### src/rtl/usb_rx_fifo.sv
// First-word-fall-through receive FIFO between the USB FT-bus front end and its consumer.
// Define USB_RX_OVF_COUNT_EN to build the saturating dropped-write counter behind OVF_COUNT.
module usb_rx_fifo #(
    parameter int DEPTH        = 32,
    parameter int AFULL_MARGIN = 4
) (
    input  logic                     CLK,
    input  logic                     RST,
    input  logic                     WR_EN,
    input  logic [15:0]              WR_DATA,
    input  logic [1:0]               WR_BE,
    output logic                     FULL,
    output logic                     ALMOST_FULL,
    output logic [15:0]              RD_DATA,
    output logic [1:0]               RD_BE,
    output logic                     RD_VALID,
    input  logic                     RD_READY,
    output logic [$clog2(DEPTH):0]   LEVEL,
    output logic                     OVERFLOW,
    output logic [7:0]               OVF_COUNT
);

    localparam int AW = $clog2(DEPTH);
    localparam logic [AW:0] FULL_LEVEL  = (AW+1)'(DEPTH);
    localparam logic [AW:0] AFULL_LEVEL = (AW+1)'(DEPTH - AFULL_MARGIN);

    logic [17:0]   mem [DEPTH];
    logic [AW-1:0] wr_ptr;
    logic [AW-1:0] rd_ptr;
    logic [AW:0]   level;
    logic          overflow;

    logic write_req;
    logic wr_accept;
    logic wr_drop;
    logic rd_fire;
    logic full;

    // Fullness is judged on the level at the start of the cycle, so a write
    // arriving while full is dropped even if a read frees a slot that same edge.
    assign full      = (level == FULL_LEVEL);
    assign write_req = WR_EN && (WR_BE != 2'b00);
    assign wr_accept = write_req && !full;
    assign wr_drop   = write_req && full;
    assign rd_fire   = (level != '0) && RD_READY;

    always_ff @(posedge CLK) begin
        if (!RST && wr_accept) begin
            mem[wr_ptr] <= {WR_BE, WR_DATA};
        end
    end

    always_ff @(posedge CLK) begin
        if (RST) begin
            wr_ptr   <= '0;
            rd_ptr   <= '0;
            level    <= '0;
            overflow <= 1'b0;
        end else begin
            if (wr_accept) begin
                wr_ptr <= wr_ptr + 1'b1;
            end
            if (rd_fire) begin
                rd_ptr <= rd_ptr + 1'b1;
            end
            case ({wr_accept, rd_fire})
                2'b10:   level <= level + 1'b1;
                2'b01:   level <= level - 1'b1;
                default: level <= level;
            endcase
            if (wr_drop) begin
                overflow <= 1'b1;
            end
        end
    end

`ifdef USB_RX_OVF_COUNT_EN
    logic [7:0] ovf_count;

    // Saturates rather than wrapping so a long overrun never reads back as small.
    always_ff @(posedge CLK) begin
        if (RST) begin
            ovf_count <= 8'd0;
        end else if (wr_drop && (ovf_count != 8'hFF)) begin
            ovf_count <= ovf_count + 8'd1;
        end
    end

    assign OVF_COUNT = ovf_count;
`else
    assign OVF_COUNT = 8'd0;
`endif

    assign FULL        = full;
    assign ALMOST_FULL = (level >= AFULL_LEVEL);
    assign RD_VALID    = (level != '0);
    assign RD_DATA     = mem[rd_ptr][15:0];
    assign RD_BE       = mem[rd_ptr][17:16];
    assign LEVEL       = level;
    assign OVERFLOW    = overflow;

endmodule

### config.mk
export PLATFORM = asap7
export DESIGN_NAME = usb_rx_fifo
export DESIGN_NICKNAME = d
export VERILOG_FILES = /design/src/rtl/usb_rx_fifo.sv
export SDC_FILE = /design/constraint.sdc
export NUM_CORES = 1
export LEC_CHECK = 0
export BUFFER_PORTS_ARGS = -buffer_cell BUFx2_ASAP7_75t_R
export CAP_MARGIN = 15
export CELL_PAD_IN_SITES_DETAIL_PLACEMENT = 1
export CELL_PAD_IN_SITES_GLOBAL_PLACEMENT = 2
export CORE_UTILIZATION = 46
export CORNER = TC
export DETAILED_ROUTE_END_ITERATION = 12
export MAX_ROUTING_LAYER = M5
export PLACE_DENSITY_LB_ADDON = 0.1
export RECOVER_POWER = 25
export SYNTH_ARGS = -nofsm -noshare
export SYNTH_HDL_FRONTEND = slang
export SYNTH_SLANG_ARGS = --single-unit
### constraint.sdc
# times in ps, capacitances in fF
create_clock -name CLK -period 550 [get_ports CLK]
set_input_delay 137.5 -clock CLK [delete_from_list [all_inputs] [get_ports CLK]]
set_output_delay 137.5 -clock CLK [all_outputs]
set_load 1 [all_outputs]
### asap7_excerpts/config.mk
# Excerpt of asap7/config.mk
# A value set with ?= is a default, which the design's own settings replace.
export DONT_USE_CELLS          = *x1p*_ASAP7* *xp*_ASAP7*
export DONT_USE_CELLS          += SDF* ICG*
export IO_PLACER_H             ?= M4
export IO_PLACER_V             ?= M5
export PLACE_DENSITY ?= 0.60
export MIN_ROUTING_LAYER       ?= M2
export MIN_CLK_ROUTING_LAYER   ?= M4
export MAX_ROUTING_LAYER       ?= M7
### asap7_excerpts/tech.lef
# Excerpt of asap7/lef/asap7_tech_1x_201209.lef
LAYER M2
  TYPE ROUTING ;
  DIRECTION HORIZONTAL ;
  WIDTH 0.018 ;
  PITCH 0.045 0.036 ;
END M2
LAYER M3
  TYPE ROUTING ;
  DIRECTION VERTICAL ;
  PITCH 0.036 ;
  WIDTH 0.018 ;
END M3
LAYER M4
  TYPE ROUTING ;
  DIRECTION HORIZONTAL ;
  PITCH 0.048 ;
  WIDTH 0.024 ;
END M4
LAYER M5
  TYPE ROUTING ;
  DIRECTION VERTICAL ;
  PITCH 0.048 ;
  WIDTH 0.024 ;
END M5
LAYER M6
  TYPE ROUTING ;
  DIRECTION HORIZONTAL ;
  PITCH 0.064 ;
  WIDTH 0.032 ;
END M6
LAYER M7
  TYPE ROUTING ;
  DIRECTION VERTICAL ;
  PITCH 0.064 ;
  WIDTH 0.032 ;
  TYPE ROUTING ;
  DIRECTION VERTICAL ;
END M7
# Excerpt of asap7/lef/asap7sc7p5t_28_R_1x_220121a.lef
SITE asap7sc7p5t
  CLASS CORE ;
  SIZE 0.054 BY 0.270 ;
END asap7sc7p5t
### asap7_excerpts/setRC.tcl
# Excerpt of asap7/setRC.tcl
# kohm/um and fF/um, for estimates until the routed wires are extracted.
set_layer_rc -layer M2 -resistance 4.62311E-02 -capacitance 1.84542E-01
set_layer_rc -layer M3 -resistance 3.63251E-02 -capacitance 1.53955E-01
set_layer_rc -layer M4 -resistance 2.03083E-02 -capacitance 1.89434E-01
set_layer_rc -layer M5 -resistance 1.93005E-02 -capacitance 1.71593E-01
set_layer_rc -layer M6 -resistance 1.18619E-02 -capacitance 1.76146E-01
set_layer_rc -layer M7 -resistance 1.25311E-02 -capacitance 1.47030E-01
set_wire_rc -signal -resistance 3.23151E-02 -capacitance 1.73323E-01
set_wire_rc -clock -resistance 5.13971E-02 -capacitance 1.44549E-01
### asap7_excerpts/cells.lib
/* Parts of the Liberty data used for synthesis and timing (excerpt, values as in the source).
   Cells: for some kinds of gate, the type with the most total area after synthesis of the first
   run. It also covers part of the worst setup path after synthesis of the first run. Some of that
   path's arcs have their delay table, in full. Where several tables fit an arc's edges, the slowest
   sets its delay; tables that set no delay on this path are left out. All files have the units and
   conditions of the first. Everything else is left out. */
/* asap7/lib/NLDM/asap7sc7p5t_AO_RVT_TT_nldm_211120.lib.gz */
library (asap7sc7p5t_AO_RVT_TT_nldm_211120) {
  delay_model : table_lookup;
  capacitive_load_unit (1,ff);
  leakage_power_unit : "1pW";
  time_unit : "1ps";
  voltage_unit : "1V";
  input_threshold_pct_fall : 50;
  input_threshold_pct_rise : 50;
  nom_temperature : 25;
  nom_voltage : 0.7;
  output_threshold_pct_fall : 50;
  output_threshold_pct_rise : 50;
  slew_lower_threshold_pct_fall : 10;
  slew_lower_threshold_pct_rise : 10;
  slew_upper_threshold_pct_fall : 90;
  slew_upper_threshold_pct_rise : 90;
  operating_conditions (PVT_0P7V_25C) {
    process : 1;
    temperature : 25;
    voltage : 0.7;
  }
  lu_table_template (delay_template_7x7_x1) {
    variable_1 : input_net_transition;
    variable_2 : total_output_net_capacitance;
  }
  cell (AO33x2_ASAP7_75t_R) {
    area : 0.1458;
    pin (Y) {
      direction : output;
      function : "(A1 * A2 * A3) + (B1 * B2 * B3)";
      timing () {
        related_pin : "A2";
        timing_sense : positive_unate;
        timing_type : combinational;
        when : "(A1 * A3 * B1 * B2 * !B3)";
        cell_fall (delay_template_7x7_x1) {
          index_1 ("5, 10, 20, 40, 80, 160, 320");
          index_2 ("1.44, 2.88, 5.76, 11.52, 23.04, 46.08, 92.16");
          values ( \
            "39.9588, 44.1705, 50.8465, 61.8936, 81.6647, 119.545, 194.543", \
            "41.414, 45.6339, 52.2849, 63.3255, 83.1027, 120.961, 195.989", \
            "44.0624, 48.265, 54.9434, 65.9998, 85.7916, 123.654, 198.668", \
            "49.1979, 53.4147, 60.0957, 71.1426, 90.9301, 128.781, 203.8", \
            "59.0085, 63.2303, 70.0068, 81.1388, 100.957, 138.791, 213.802", \
            "73.597, 78.204, 85.2843, 96.7313, 116.747, 154.718, 229.704", \
            "95.1189, 100.203, 107.836, 119.826, 140.261, 178.423, 253.534" \
          );
        }
      }
    }
    pin (A1) {
      direction : input;
      capacitance : 0.492687;
      rise_capacitance : 0.487809;
      fall_capacitance : 0.492687;
    }
    pin (A2) {
      direction : input;
      capacitance : 0.428966;
      rise_capacitance : 0.428966;
      fall_capacitance : 0.426029;
    }
    pin (A3) {
      direction : input;
      capacitance : 0.462165;
      rise_capacitance : 0.462165;
      fall_capacitance : 0.45874;
    }
    pin (B1) {
      direction : input;
      capacitance : 0.525446;
      rise_capacitance : 0.525077;
      fall_capacitance : 0.525446;
    }
    pin (B2) {
      direction : input;
      capacitance : 0.467888;
      rise_capacitance : 0.467888;
      fall_capacitance : 0.460805;
    }
    pin (B3) {
      direction : input;
      capacitance : 0.489034;
      rise_capacitance : 0.489034;
      fall_capacitance : 0.481269;
    }
  }
}
/* asap7/lib/NLDM/asap7sc7p5t_INVBUF_RVT_TT_nldm_220122.lib.gz */
library (asap7sc7p5t_INVBUF_RVT_TT_nldm_211120) {
  lu_table_template (delay_template_7x7_x1) {
    variable_1 : input_net_transition;
    variable_2 : total_output_net_capacitance;
  }
  cell (BUFx3_ASAP7_75t_R) {
    area : 0.08748;
    pin (Y) {
      direction : output;
      function : "A";
      timing () {
        related_pin : "A";
        timing_sense : positive_unate;
        timing_type : combinational;
        cell_fall (delay_template_7x7_x1) {
          index_1 ("5, 10, 20, 40, 80, 160, 320");
          index_2 ("1.44, 2.88, 5.76, 11.52, 23.04, 46.08, 92.16");
          values ( \
            "16.6395, 18.8667, 22.6254, 29.2754, 41.9648, 67.0208, 116.975", \
            "18.3329, 20.5664, 24.3236, 30.9962, 43.6936, 68.7655, 118.733", \
            "22.0225, 24.2364, 27.9728, 34.4761, 47.1618, 72.2073, 122.171", \
            "28.2286, 30.5576, 34.4179, 41.1153, 53.6814, 78.6843, 128.637", \
            "36.802, 39.3076, 43.3931, 50.3196, 63.009, 88.0221, 137.98", \
            "48.5232, 51.374, 55.7983, 62.9923, 75.8811, 100.929, 150.946", \
            "64.3952, 67.6884, 72.6856, 80.5673, 93.6845, 118.575, 168.232" \
          );
        }
      }
    }
    pin (A) {
      direction : input;
      capacitance : 0.62959;
      rise_capacitance : 0.62959;
      fall_capacitance : 0.629566;
    }
  }
}
/* asap7/lib/NLDM/asap7sc7p5t_OA_RVT_TT_nldm_211120.lib.gz */
library (asap7sc7p5t_OA_RVT_TT_nldm_211120) {
  cell (OA21x2_ASAP7_75t_R) {
    area : 0.10206;
    leakage_power () {
      value : 177.822;
    }
    pin (Y) {
      direction : output;
      function : "(A1 * B) + (A2 * B)";
    }
    pin (A1) {
      direction : input;
      capacitance : 0.554684;
      rise_capacitance : 0.547145;
      fall_capacitance : 0.554684;
    }
    pin (A2) {
      direction : input;
      capacitance : 0.584891;
      rise_capacitance : 0.583924;
      fall_capacitance : 0.584891;
    }
    pin (B) {
      direction : input;
      capacitance : 0.572654;
      rise_capacitance : 0.572654;
      fall_capacitance : 0.565111;
    }
  }
}
/* asap7/lib/NLDM/asap7sc7p5t_SEQ_RVT_TT_nldm_220123.lib */
library (asap7sc7p5t_SEQ_RVT_TT_nldm_220123) {
  cell (DFFHQNx1_ASAP7_75t_R) {
    area : 0.2916;
    leakage_power () {
      value : 229.737;
    }
    pin (QN) {
      direction : output;
      function : "IQN";
    }
    pin (CLK) {
      direction : input;
      capacitance : 0.474736;
      rise_capacitance : 0.474467;
      fall_capacitance : 0.474736;
    }
    pin (D) {
      direction : input;
      capacitance : 0.558822;
      rise_capacitance : 0.558822;
      fall_capacitance : 0.555706;
    }
    ff (IQN,IQNN) {
      clocked_on : "CLK";
      next_state : "!D";
    }
  }
}
/* asap7/lib/NLDM/asap7sc7p5t_SIMPLE_RVT_TT_nldm_211120.lib.gz */
library (asap7sc7p5t_SIMPLE_RVT_TT_nldm_211120) {
  lu_table_template (delay_template_7x7_x1) {
    variable_1 : input_net_transition;
    variable_2 : total_output_net_capacitance;
  }
  cell (NAND2x1_ASAP7_75t_R) {
    area : 0.08748;
    leakage_power () {
      value : 91.2355;
    }
    pin (Y) {
      direction : output;
      function : "(!A) + (!B)";
    }
    pin (A) {
      direction : input;
      capacitance : 0.990183;
      rise_capacitance : 0.990183;
      fall_capacitance : 0.953971;
    }
    pin (B) {
      direction : input;
      capacitance : 0.990331;
      rise_capacitance : 0.988843;
      fall_capacitance : 0.990331;
    }
  }
  cell (OR3x1_ASAP7_75t_R) {
    area : 0.08748;
    pin (Y) {
      direction : output;
      function : "(A) + (B) + (C)";
      timing () {
        related_pin : "C";
        timing_sense : positive_unate;
        timing_type : combinational;
        cell_fall (delay_template_7x7_x1) {
          index_1 ("5, 10, 20, 40, 80, 160, 320");
          index_2 ("0.72, 1.44, 2.88, 5.76, 11.52, 23.04, 46.08");
          values ( \
            "27.9606, 31.5357, 37.4773, 47.77, 66.8839, 104.335, 178.991", \
            "29.074, 32.6708, 38.621, 48.8835, 68.0187, 105.477, 180.134", \
            "31.1625, 34.7543, 40.6799, 50.9759, 70.111, 107.56, 182.219", \
            "34.8504, 38.4776, 44.4442, 54.7112, 73.8859, 111.315, 185.969", \
            "40.131, 43.9123, 50.0861, 60.5315, 79.814, 117.305, 191.944", \
            "47.9471, 51.9898, 58.5046, 69.3361, 88.8213, 126.511, 201.259", \
            "60.1479, 64.6324, 71.6151, 82.9485, 102.859, 140.383, 215.225" \
          );
        }
      }
    }
    pin (A) {
      direction : input;
      capacitance : 0.591509;
      rise_capacitance : 0.591509;
      fall_capacitance : 0.589412;
    }
    pin (B) {
      direction : input;
      capacitance : 0.553062;
      rise_capacitance : 0.541743;
      fall_capacitance : 0.553062;
    }
    pin (C) {
      direction : input;
      capacitance : 0.553348;
      rise_capacitance : 0.540973;
      fall_capacitance : 0.553348;
    }
  }
}
; Yosys cells after proc, flatten, opt, wreduce, memory -nomap -nowiden
; Memories as Yosys holds them, arrays and structs flattened. A register that Yosys moved wholly into a read port is not among the register bits.
; Cells that the tools add are included.
[totals]
register_bits = 17
mem_bits_rw = 576
input_bits = 22
out_inout_bits = 36
word_cells = 28
memories = 1
[mem_list]
columns = name, depth, width, rd, rd_clocked_by_memory_dff, wr, line
row1 = mem, 32, 18, 1, 1, 1, 27  ; logic [17:0] mem [DEPTH];
[op_classes]
add_sub_neg = 4
order_cmp = 1
eq_ne = 3
mux = 5
n_reduce_logical = 10
[ops]
columns = cell, count
row1 = $pmux 6 s2, 1
row2 = $add 5x1->5 const B, 2
row3 = $mux 5, 2
row4 = $add 6x1->6 const B, 1
row5 = $eq 6x6->1 const B, 1
row6 = $ge 6x5->1 const B, 1
row7 = $reduce_bool 6->1, 1
row8 = $sub 6x1->6 const B, 1
row9 = $logic_and 1x1->1, 5
row10 = $reduce_bool 2->1, 2
row11 = $eq 2x1->1 const B, 1
row12 = $eq 2x2->1 const B, 1
row13 = $logic_not 1->1, 2
row14 = $mux 1, 2

; Longest topological paths before layout
; Gate-level depths: netlist of the first run.
[depth]
ltp_word = 6
depth_mapped = 10
ltp_nobuf = 8

; Least setup slack after synthesis of the first run
; OpenSTA, ideal clock, no wires.
[synth_path]
path_kind = reg2out
startpoint = register (tool-made name)
endpoint = output RD_DATA[14]
arrival_time_ps = 270.0
required_time_ps = 412.5
slack_ps = 142.5
path_stages_with_launch = 9
path_buffers = 4
path_cell_list = DFFHQNx1 -> BUFx3 -> BUFx4f -> BUFx3 -> BUFx2 -> OA211x2 -> OR3x1 -> AO33x2 -> OR2x2
[synth_rtl]
columns = element, line
row1 = end: declaration, 14  ; output logic [15:0] RD_DATA,

; The excerpt's cells in the synthesized netlist of the first run
[synth_cells_by_type]
columns = cell_type, count, total_area_um2
row1 = DFFHQNx1, 598, 174.377
row2 = NAND2x1, 723, 63.248
row3 = OA21x2, 348, 35.517
row4 = OR3x1, 175, 15.309
row5 = BUFx3, 65, 5.686
row6 = AO33x2, 36, 5.249
row7 = types not in the excerpt (28), 1336, 120.066
row8 = total, 3281, 419.452

; Worst setup path after synthesis of the first run, arc by arc
; OpenSTA, ideal clock, no wires.
[synth_path_start]
path_kind = reg2out
launch_clock_arrival_ps = 0.0
[synth_path_arcs]
columns = cell_type, arc, edge_in_out, input_slew_ps, output_load_fF, arc_delay_ps
row1 = DFFHQNx1, CLK to QN, rise to fall, 0.0, 0.63, 43.0
row2 = BUFx3, A to Y, fall to fall, 18.0, 2.26, 22.5
row3 = BUFx4f, A to Y, fall to fall, 10.0, 7.34, 23.7
row4 = BUFx3, A to Y, fall to fall, 16.9, 5.34, 26.3
row5 = BUFx2, A to Y, fall to fall, 16.6, 5.17, 29.8
row6 = OA211x2, A2 to Y, fall to fall, 21.8, 0.55, 34.0
row7 = OR3x1, C to Y, fall to fall, 12.5, 0.43, 28.1
row8 = AO33x2, A2 to Y, fall to fall, 10.1, 0.52, 38.8
row9 = OR2x2, B to Y, fall to fall, 12.4, 1.00, 23.8
[synth_capture]
arrival_time_ps = 270.0
required_time_ps = 412.5
slack_ps = 142.5

==> summary.md, run 1 <==
| Metric | Value |
|---|---|
| Total Wirelength | 10.34 mm |
| Clk Latency, worst-skew pair | 95 ps |
| CP peak stage delay | 75 ps |
| CTS max path bufs | 3 |
| Initial Util | 46.45% |
| Total power | 3.609 mW |
| Crit. End Element | primary output |
| Die Y | 32.20 um |
| Place WS | 62.35 ps |
| Status | finished with violations |
| Worst IR Drop VDD | 3.318 mV |
| CTS H-tree lvls | 2 |
| Num CTS Buffers | 35 |
| Sequential Power Share | 41.7% |
| Sw Ratio | 28.09% |
| DRT iter0 DRCs | 600 |
| Hold-fix buffers, CTS | 0 |
| Max-cap check violation count | 0 |
| PwrDens | 8372 nW/um^2 |
| Worst EP required | 413 ps |
| Mean Syn Cell Area | 0.1278 um^2 |
| Width of the die | 32.20 um |
| M3 WL | 5.142 mm |
| Share of layout cells above drive strength 1 | 30.56% |
| Largest net degree at the start of global routing | 74 |
| Switching power | 1.014 mW |
| Diode count | 0 |
| Ports | 58 |
| Synth area leaders | DFFHQNx1, NAND2x1, OA21x2 |
| Seq cells post-synth | 598 |
| Crit-path most repeated cell | BUFx12f |
| Setup WS post-layout | -27.25 ps |
| Vias in the first global route | 25,923 |
| Critical path's top delay family | buffers and inverters |
| Root buffer cell | BUFx8 |
| CP Max Fanout | 39 |
| Nets | 3,182 |
| Placed Instance Area | 408.3 um^2 |
| Final Hold Fails | 0 |
| RSZ-0062 raised after global routing | yes |
| Ys Warns | 1 |
| Post-synth top area share | 41.57% |
| CP Launch Type | flip-flop |
| Total die area | 1037 um^2 |
| Clock network fraction of design power | 27.4% |
| Vias | 27,972 |
| Distinct cells, synth | 34 |
| Slowest cell on the critical path | DFFHQNx3 |
| Congestion Overflow GR | 0 |
| Routed Antenna Nets | 0 |
| DRC | 0 |
| Reg clk slew, reported paths | 19 ps |
| Core box area | 903.1 um^2 |
| Combinational power share | 30.8% |
| Port Buf Inserts | 49 |
| Worst Path Arrival | 440 ps |
| Critical path, cell by cell | BUFx6f -> BUFx12f -> BUFx12f -> OA211x2 -> OR3x1 -> AO33x2 -> OR2x2 -> BUFx2 |
| Fmax | 1.732 GHz |
| Final Max Slew Viols | 0 |
| Area leader, netlist | DFFHQNx1 |
| M4 wire length | 629 um |
| Post-Synthesis Cell Area | 419.5 um^2 |
| Worst slew pin tran | 296.3 ps |
| Leakage power | 431.2 nW |
| WS Path Type | reg2out |
| Setup TNS | -315.9 ps |
| CP Depth | 8 |
| First-pass GRT wire length | 15.03 mm |
| Detailed Place HPWL | 5.708 mm |
| Min Tclk post-route | 577.3 ps |
| Reg2Reg Depth | 7 |
| Row count | 111 |
| CTS sink count | 598 |
| Hold depth | 1 |
| CTS tree | done |
| Worst Path Buf+Inv | 4 |
| Detailed Routing Iterations Pass 1 | 4 |
| Routability cong. | 0.6001 |
| Area grow syn2layout | 2.770% |
| M2 WL | 4.446 mm |
| Post-synth top flop | DFFHQNx1 |
| Vias per inst | 8.087 |
| Post-DR wirelength/cell | 2.989 um |
| Final core occ | 47.73% |
| Min-Delay Path Class | reg2reg |
| Total track usage | 15.04% |
| Violated checks | negative setup slack |
| Top-count cell post-synth | NAND2x1 |
| Ys async rst share | 0% |
| Internal | 2.595 mW |
| Syn Inst Count | 3,281 |
| Period utilisation layout | 105.0% |
| Most instantiated cells after synthesis | NAND2x1, DFFHQNx1, OA21x2 |
| Clock skew | 9.667 ps |
| Sequential fraction of the synthesis area | 41.57% |
| # setup viols final | 18 |
| Worst rel slew slack | 7.409% |
| Final Instance Area | 431.1 um^2 |
## sequential cells by signal, summed over array words and instances, names as in the netlist, named ones only
register  cells
LEVEL         6
OVERFLOW      1
mem         576
rd_ptr        5
wr_ptr        5
## path summary, 6_finish.rpt
path                                       startpoint               endpoint  slack (ps)
worst min register to register   mem[13][1]$_DFFE_PP_   mem[13][1]$_DFFE_PP_          53
worst max register to register  LEVEL[2]$_SDFFE_PP0P_  mem[15][12]$_DFFE_PP_          87
worst max-delay path                        flip-flop             RD_DATA[0]         -27
worst min-delay path             mem[13][1]$_DFFE_PP_   mem[13][1]$_DFFE_PP_          53
## cells in the final DEF, fill, tap and decap left out, types with 20 or more instances in the layout
| cell | instances |
|---|---|
| OA211x2 | 289 |
| BUFx16f | 41 |
| DFFHQNx1 | 595 |
| AO33x2 | 36 |
| BUFx3 | 37 |
| OA21x2 | 348 |
| OR3x1 | 175 |
| AND2x2 | 48 |
| AO21x1 | 147 |
| AND3x1 | 29 |
| NAND2x1 | 722 |
| BUFx2 | 62 |
| OAI21x1 | 93 |
| INVx1 | 304 |
| NOR2x1 | 112 |
| OR2x2 | 20 |
## cells by family after synthesis
group           synth area share, %
compound gates                23.54
xor+xnor                     0.2676
fa+ha+maj                   0.04866
buf+inv                       10.75
flops                         41.57
other cells                 0.01043
simple gates                  23.81
## final cells by class
type                            count  area (um^2)
Inverter                          310        13.76
Clock inverter                      3       0.2187
Sequential cell                   598        174.5
Multi-Input combinational cell   2055        199.8
Timing Repair Buffer              150        20.12
Clock buffer                       56        14.13
Timing Repair inverter              1      0.08748
Tap cell                          278        8.106
Tie cell                            8       0.3499
Fill cell                        5756        472.0
## per-layer routing
metal	track usage, %	share of wire [%]	vias to the layer above
M4	1.633	6.1	83
M5	1.165	1.2	0
M1	-	-	10549
M6	-	0	0
M3	24.42	50	1066
M7	-	0	-
M2	28.61	43	16274
## power by group through the flow
stage | combinational [mW] | sequential [mW] | clock, mW
6_report | 1.11 | 1.51 | 0.990
5_1_grt | 1.16 | 1.51 | 1.04
3_5_place_dp | 0.995 | 1.55 | 0
2_1_floorplan | 0.874 | 1.54 | 0
3_3_place_gp | 0.992 | 1.55 | 0
4_1_cts | 1.07 | 1.51 | 1.00
## what timing repair did
item                                    in CTS  in global routing
cloned                                       9                 15
setup buffers                                7                  7
endpoints found under the setup margin      18                 18
pin swaps                                    3                 26
resized for setup                           31                 42
## metrics by stage
step           hold slack [ps]  instances
6_report                 53.42       3459
5_1_grt                  54.78       3459
4_1_cts                  53.76       3437
3_5_place_dp             53.78       3362
3_3_place_gp             53.29       3362
2_1_floorplan            52.17       3288
(Power assumes the default switching activity.)
==> run 2: changes to the inputs <==
- MAX_ROUTING_LAYER: M5 -> default
- SLEW_MARGIN: default -> 20
- TNS_END_PERCENT: default -> 10
==> summary.md, run 2 (synthesized netlist as in run 1, its figures left out) <==
| Metric | Value |
|---|---|
| Critical path, cell by cell | BUFx6f -> BUFx10 -> OA211x2 -> OR3x1 -> AO33x2 -> OR2x2 -> BUFx2 |
| CTS tree | done |
| Detailed Place HPWL | 5.734 mm (+0.44%) |
| Worst Path Arrival | 435 ps (-5 ps) |
| Min Tclk post-route | 572.7 ps (-4.520 ps) |
| RSZ-0062 raised after global routing | yes |
| Hold-fix buffers, CTS | 0 (unchanged) |
| Period utilisation layout | 104.1% (-0.82 points) |
| Root buffer cell | BUFx8 |
| CTS sink count | 598 (unchanged) |
| Total power | 3.611 mW (about the same) |
| Commonest non-fill, non-tap cell in the layout | NAND2x1 |
| Detailed Routing Iterations Pass 1 | 6 (+2) |
| Vias | 27,853 (-0.43%) |
| Setup WS post-layout | -22.73 ps (+4.520 ps) |
| Worst Path Buf+Inv | 3 (-1) |
| Nets | 3,175 (-0.22%) |
| Fmax | 1.746 GHz (+0.79%) |
| Total track usage | 11.32% (-3.7 points) |
| Reg clk slew, reported paths | 19 ps (about the same) |
| Worst EP required | 413 ps (about the same) |
| Crit. End Element | primary output |
| CTS max path bufs | 3 (unchanged) |
| Routed Antenna Nets | 0 (unchanged) |
| Final Max Slew Viols | 0 (unchanged) |
| Share of layout cells above drive strength 1 | 30.50% (-0.053 points) |
| CP Launch Type | flip-flop |
| Worst slew pin tran | 246.5 ps (-49.79 ps) |
| Most frequent cells in the layout | NAND2x1, DFFHQNx1, OA21x2 |
| Status | finished with violations |
| Total die area | 1037 um^2 (unchanged) |
| Clock skew | 11.40 ps (+1.729 ps) |
| Leakage power | 424.9 nW (-1.5%) |
| Total Wirelength | 9.992 mm (-3.4%) |
| FF+latch area | 174.5 um^2 (unchanged) |
| Setup TNS | -277.9 ps (+38.04 ps) |
| # setup viols final | 18 (unchanged) |
| Critical path's top delay family | compound AO/OA/AOI/OAI gates |
| Width of the die | 32.20 um (unchanged) |
| Fillers | 5,725 (-0.54%) |
| Worst IR Drop VDD | 2.813 mV (-15%) |
| CP peak stage delay | 72 ps (-3 ps) |
| Post-DR wirelength/cell | 2.890 um (-3.3%) |
| Post-route non-filler standard cell count | 3,458 (-0.029%) |
| Multi-input gate area | 199.8 um^2 (about the same) |
| Worst rel slew slack | 22.97% (+16 points) |
| Max-cap check violation count | 0 (unchanged) |
| CTS H-tree lvls | 2 (unchanged) |
| DRT iter0 DRCs | 688 (+15%) |
| Top reg by flops | mem |
| Max reg flops | 576 (unchanged) |
| Vias per inst | 8.055 (-0.40%) |
| Violated checks | negative setup slack |
| Port Buf Inserts | 49 (unchanged) |
| Core box area | 903.1 um^2 (unchanged) |
| CP Max Fanout | 59 (+51%) |
| Die Y | 32.20 um (unchanged) |
| Final Hold Fails | 0 (unchanged) |
| Congestion Overflow GR | 0 (unchanged) |
| Row count | 111 (unchanged) |
| DRC | 0 (unchanged) |
| Clk Latency, worst-skew pair | 97 ps (+2 ps) |
| Initial Util | 46.45% (unchanged) |
| Num CTS Buffers | 37 (+5.7%) |
| Largest net degree at the start of global routing | 60 (-19%) |
| Routability cong. | 0.5515 (-8.1%) |
| Ports | 58 (unchanged) |
| Slowest cell on the critical path | DFFHQNx3 |
| Vias in the first global route | 25,811 (-0.43%) |
| Area grow syn2layout | 2.489% |
| WS Path Type | reg2out |
| Diode count | 0 (unchanged) |
| Min-Delay Path Class | reg2reg |
| Placed cells | 3,369 (+0.21%) |
| PwrDens | 8401 nW/um^2 (+0.35%) |
| First-pass GRT wire length | 14.83 mm (-1.3%) |
-- run 2: cell types whose count changed in the layout (fill, tap and decap cells not counted), sizes merged --
cell	change
BUF	-6
INV	+3
CKINVDC	+2
-- run 2: repair_timing --
action | in CTS | in global routing
setup endpoints to repair | 18 | 18
pin swaps | 16 | 16
cloned | 11 | 3
setup buffers | 7 | 1
resized for setup | 70 | 8
-- run 2: worst paths after layout --
path                         start               endpoint  slack, ps  cells past startpoint
max                      flip-flop               RD_BE[1]        -23                      7
min           mem[13][5]$_DFFE_PP_   mem[13][5]$_DFFE_PP_         53                      1
max reg2reg  LEVEL[2]$_SDFFE_PP0P_  mem[21][13]$_DFFE_PP_         87                      7
min reg2reg   mem[13][5]$_DFFE_PP_   mem[13][5]$_DFFE_PP_         53                      1
-- run 2: routing by layer --
layer  share of wire [%]  track usage (%)  vias to the layer above  wire [um]
M7                     0                0                        -          0
M6                     0                0                        0          0
M5                   1.3            1.269                        0        125
M4                   5.8            1.507                       82        580
M3                    50            23.85                     1038       4947
M2                    43            28.09                    16193       4338
M1                     -                -                    10540          -
-- run 2: power breakdown --
group          switching, mW  internal, mW
clock                  0.477         0.547
combinational          0.469         0.612
sequential            0.0753          1.43
total                   1.02          2.59
-- run 2: area by class of cell --
class                      instances  area share [%]
clock buffer                      58           3.347
clock inverter                     9          0.2340
inverter                         310           3.242
multi-input combinational       2055           46.47
sequential                       598           40.58
tap                              278           1.886
tie                                8         0.08140
timing repair buffer             142           4.155
-- run 2: metrics by stage --
| step | util (%) | cell area (um^2) | setup slack [ps] | hold slack [ps] |
|---|---|---|---|---|
| floorplan | - | 419.8 | 142.5 | 52.17 |
| global placement | 45.26 | 408.7 | 68.75 | 53.25 |
| detailed placement | 45.26 | 408.7 | 67.44 | 53.68 |
| CTS | 47.60 | 429.9 | -16.16 | 53.72 |
| global route | 47.60 | 429.9 | -29.72 | 54.38 |
| finish | 47.60 | 429.9 | -22.73 | 53.26 |
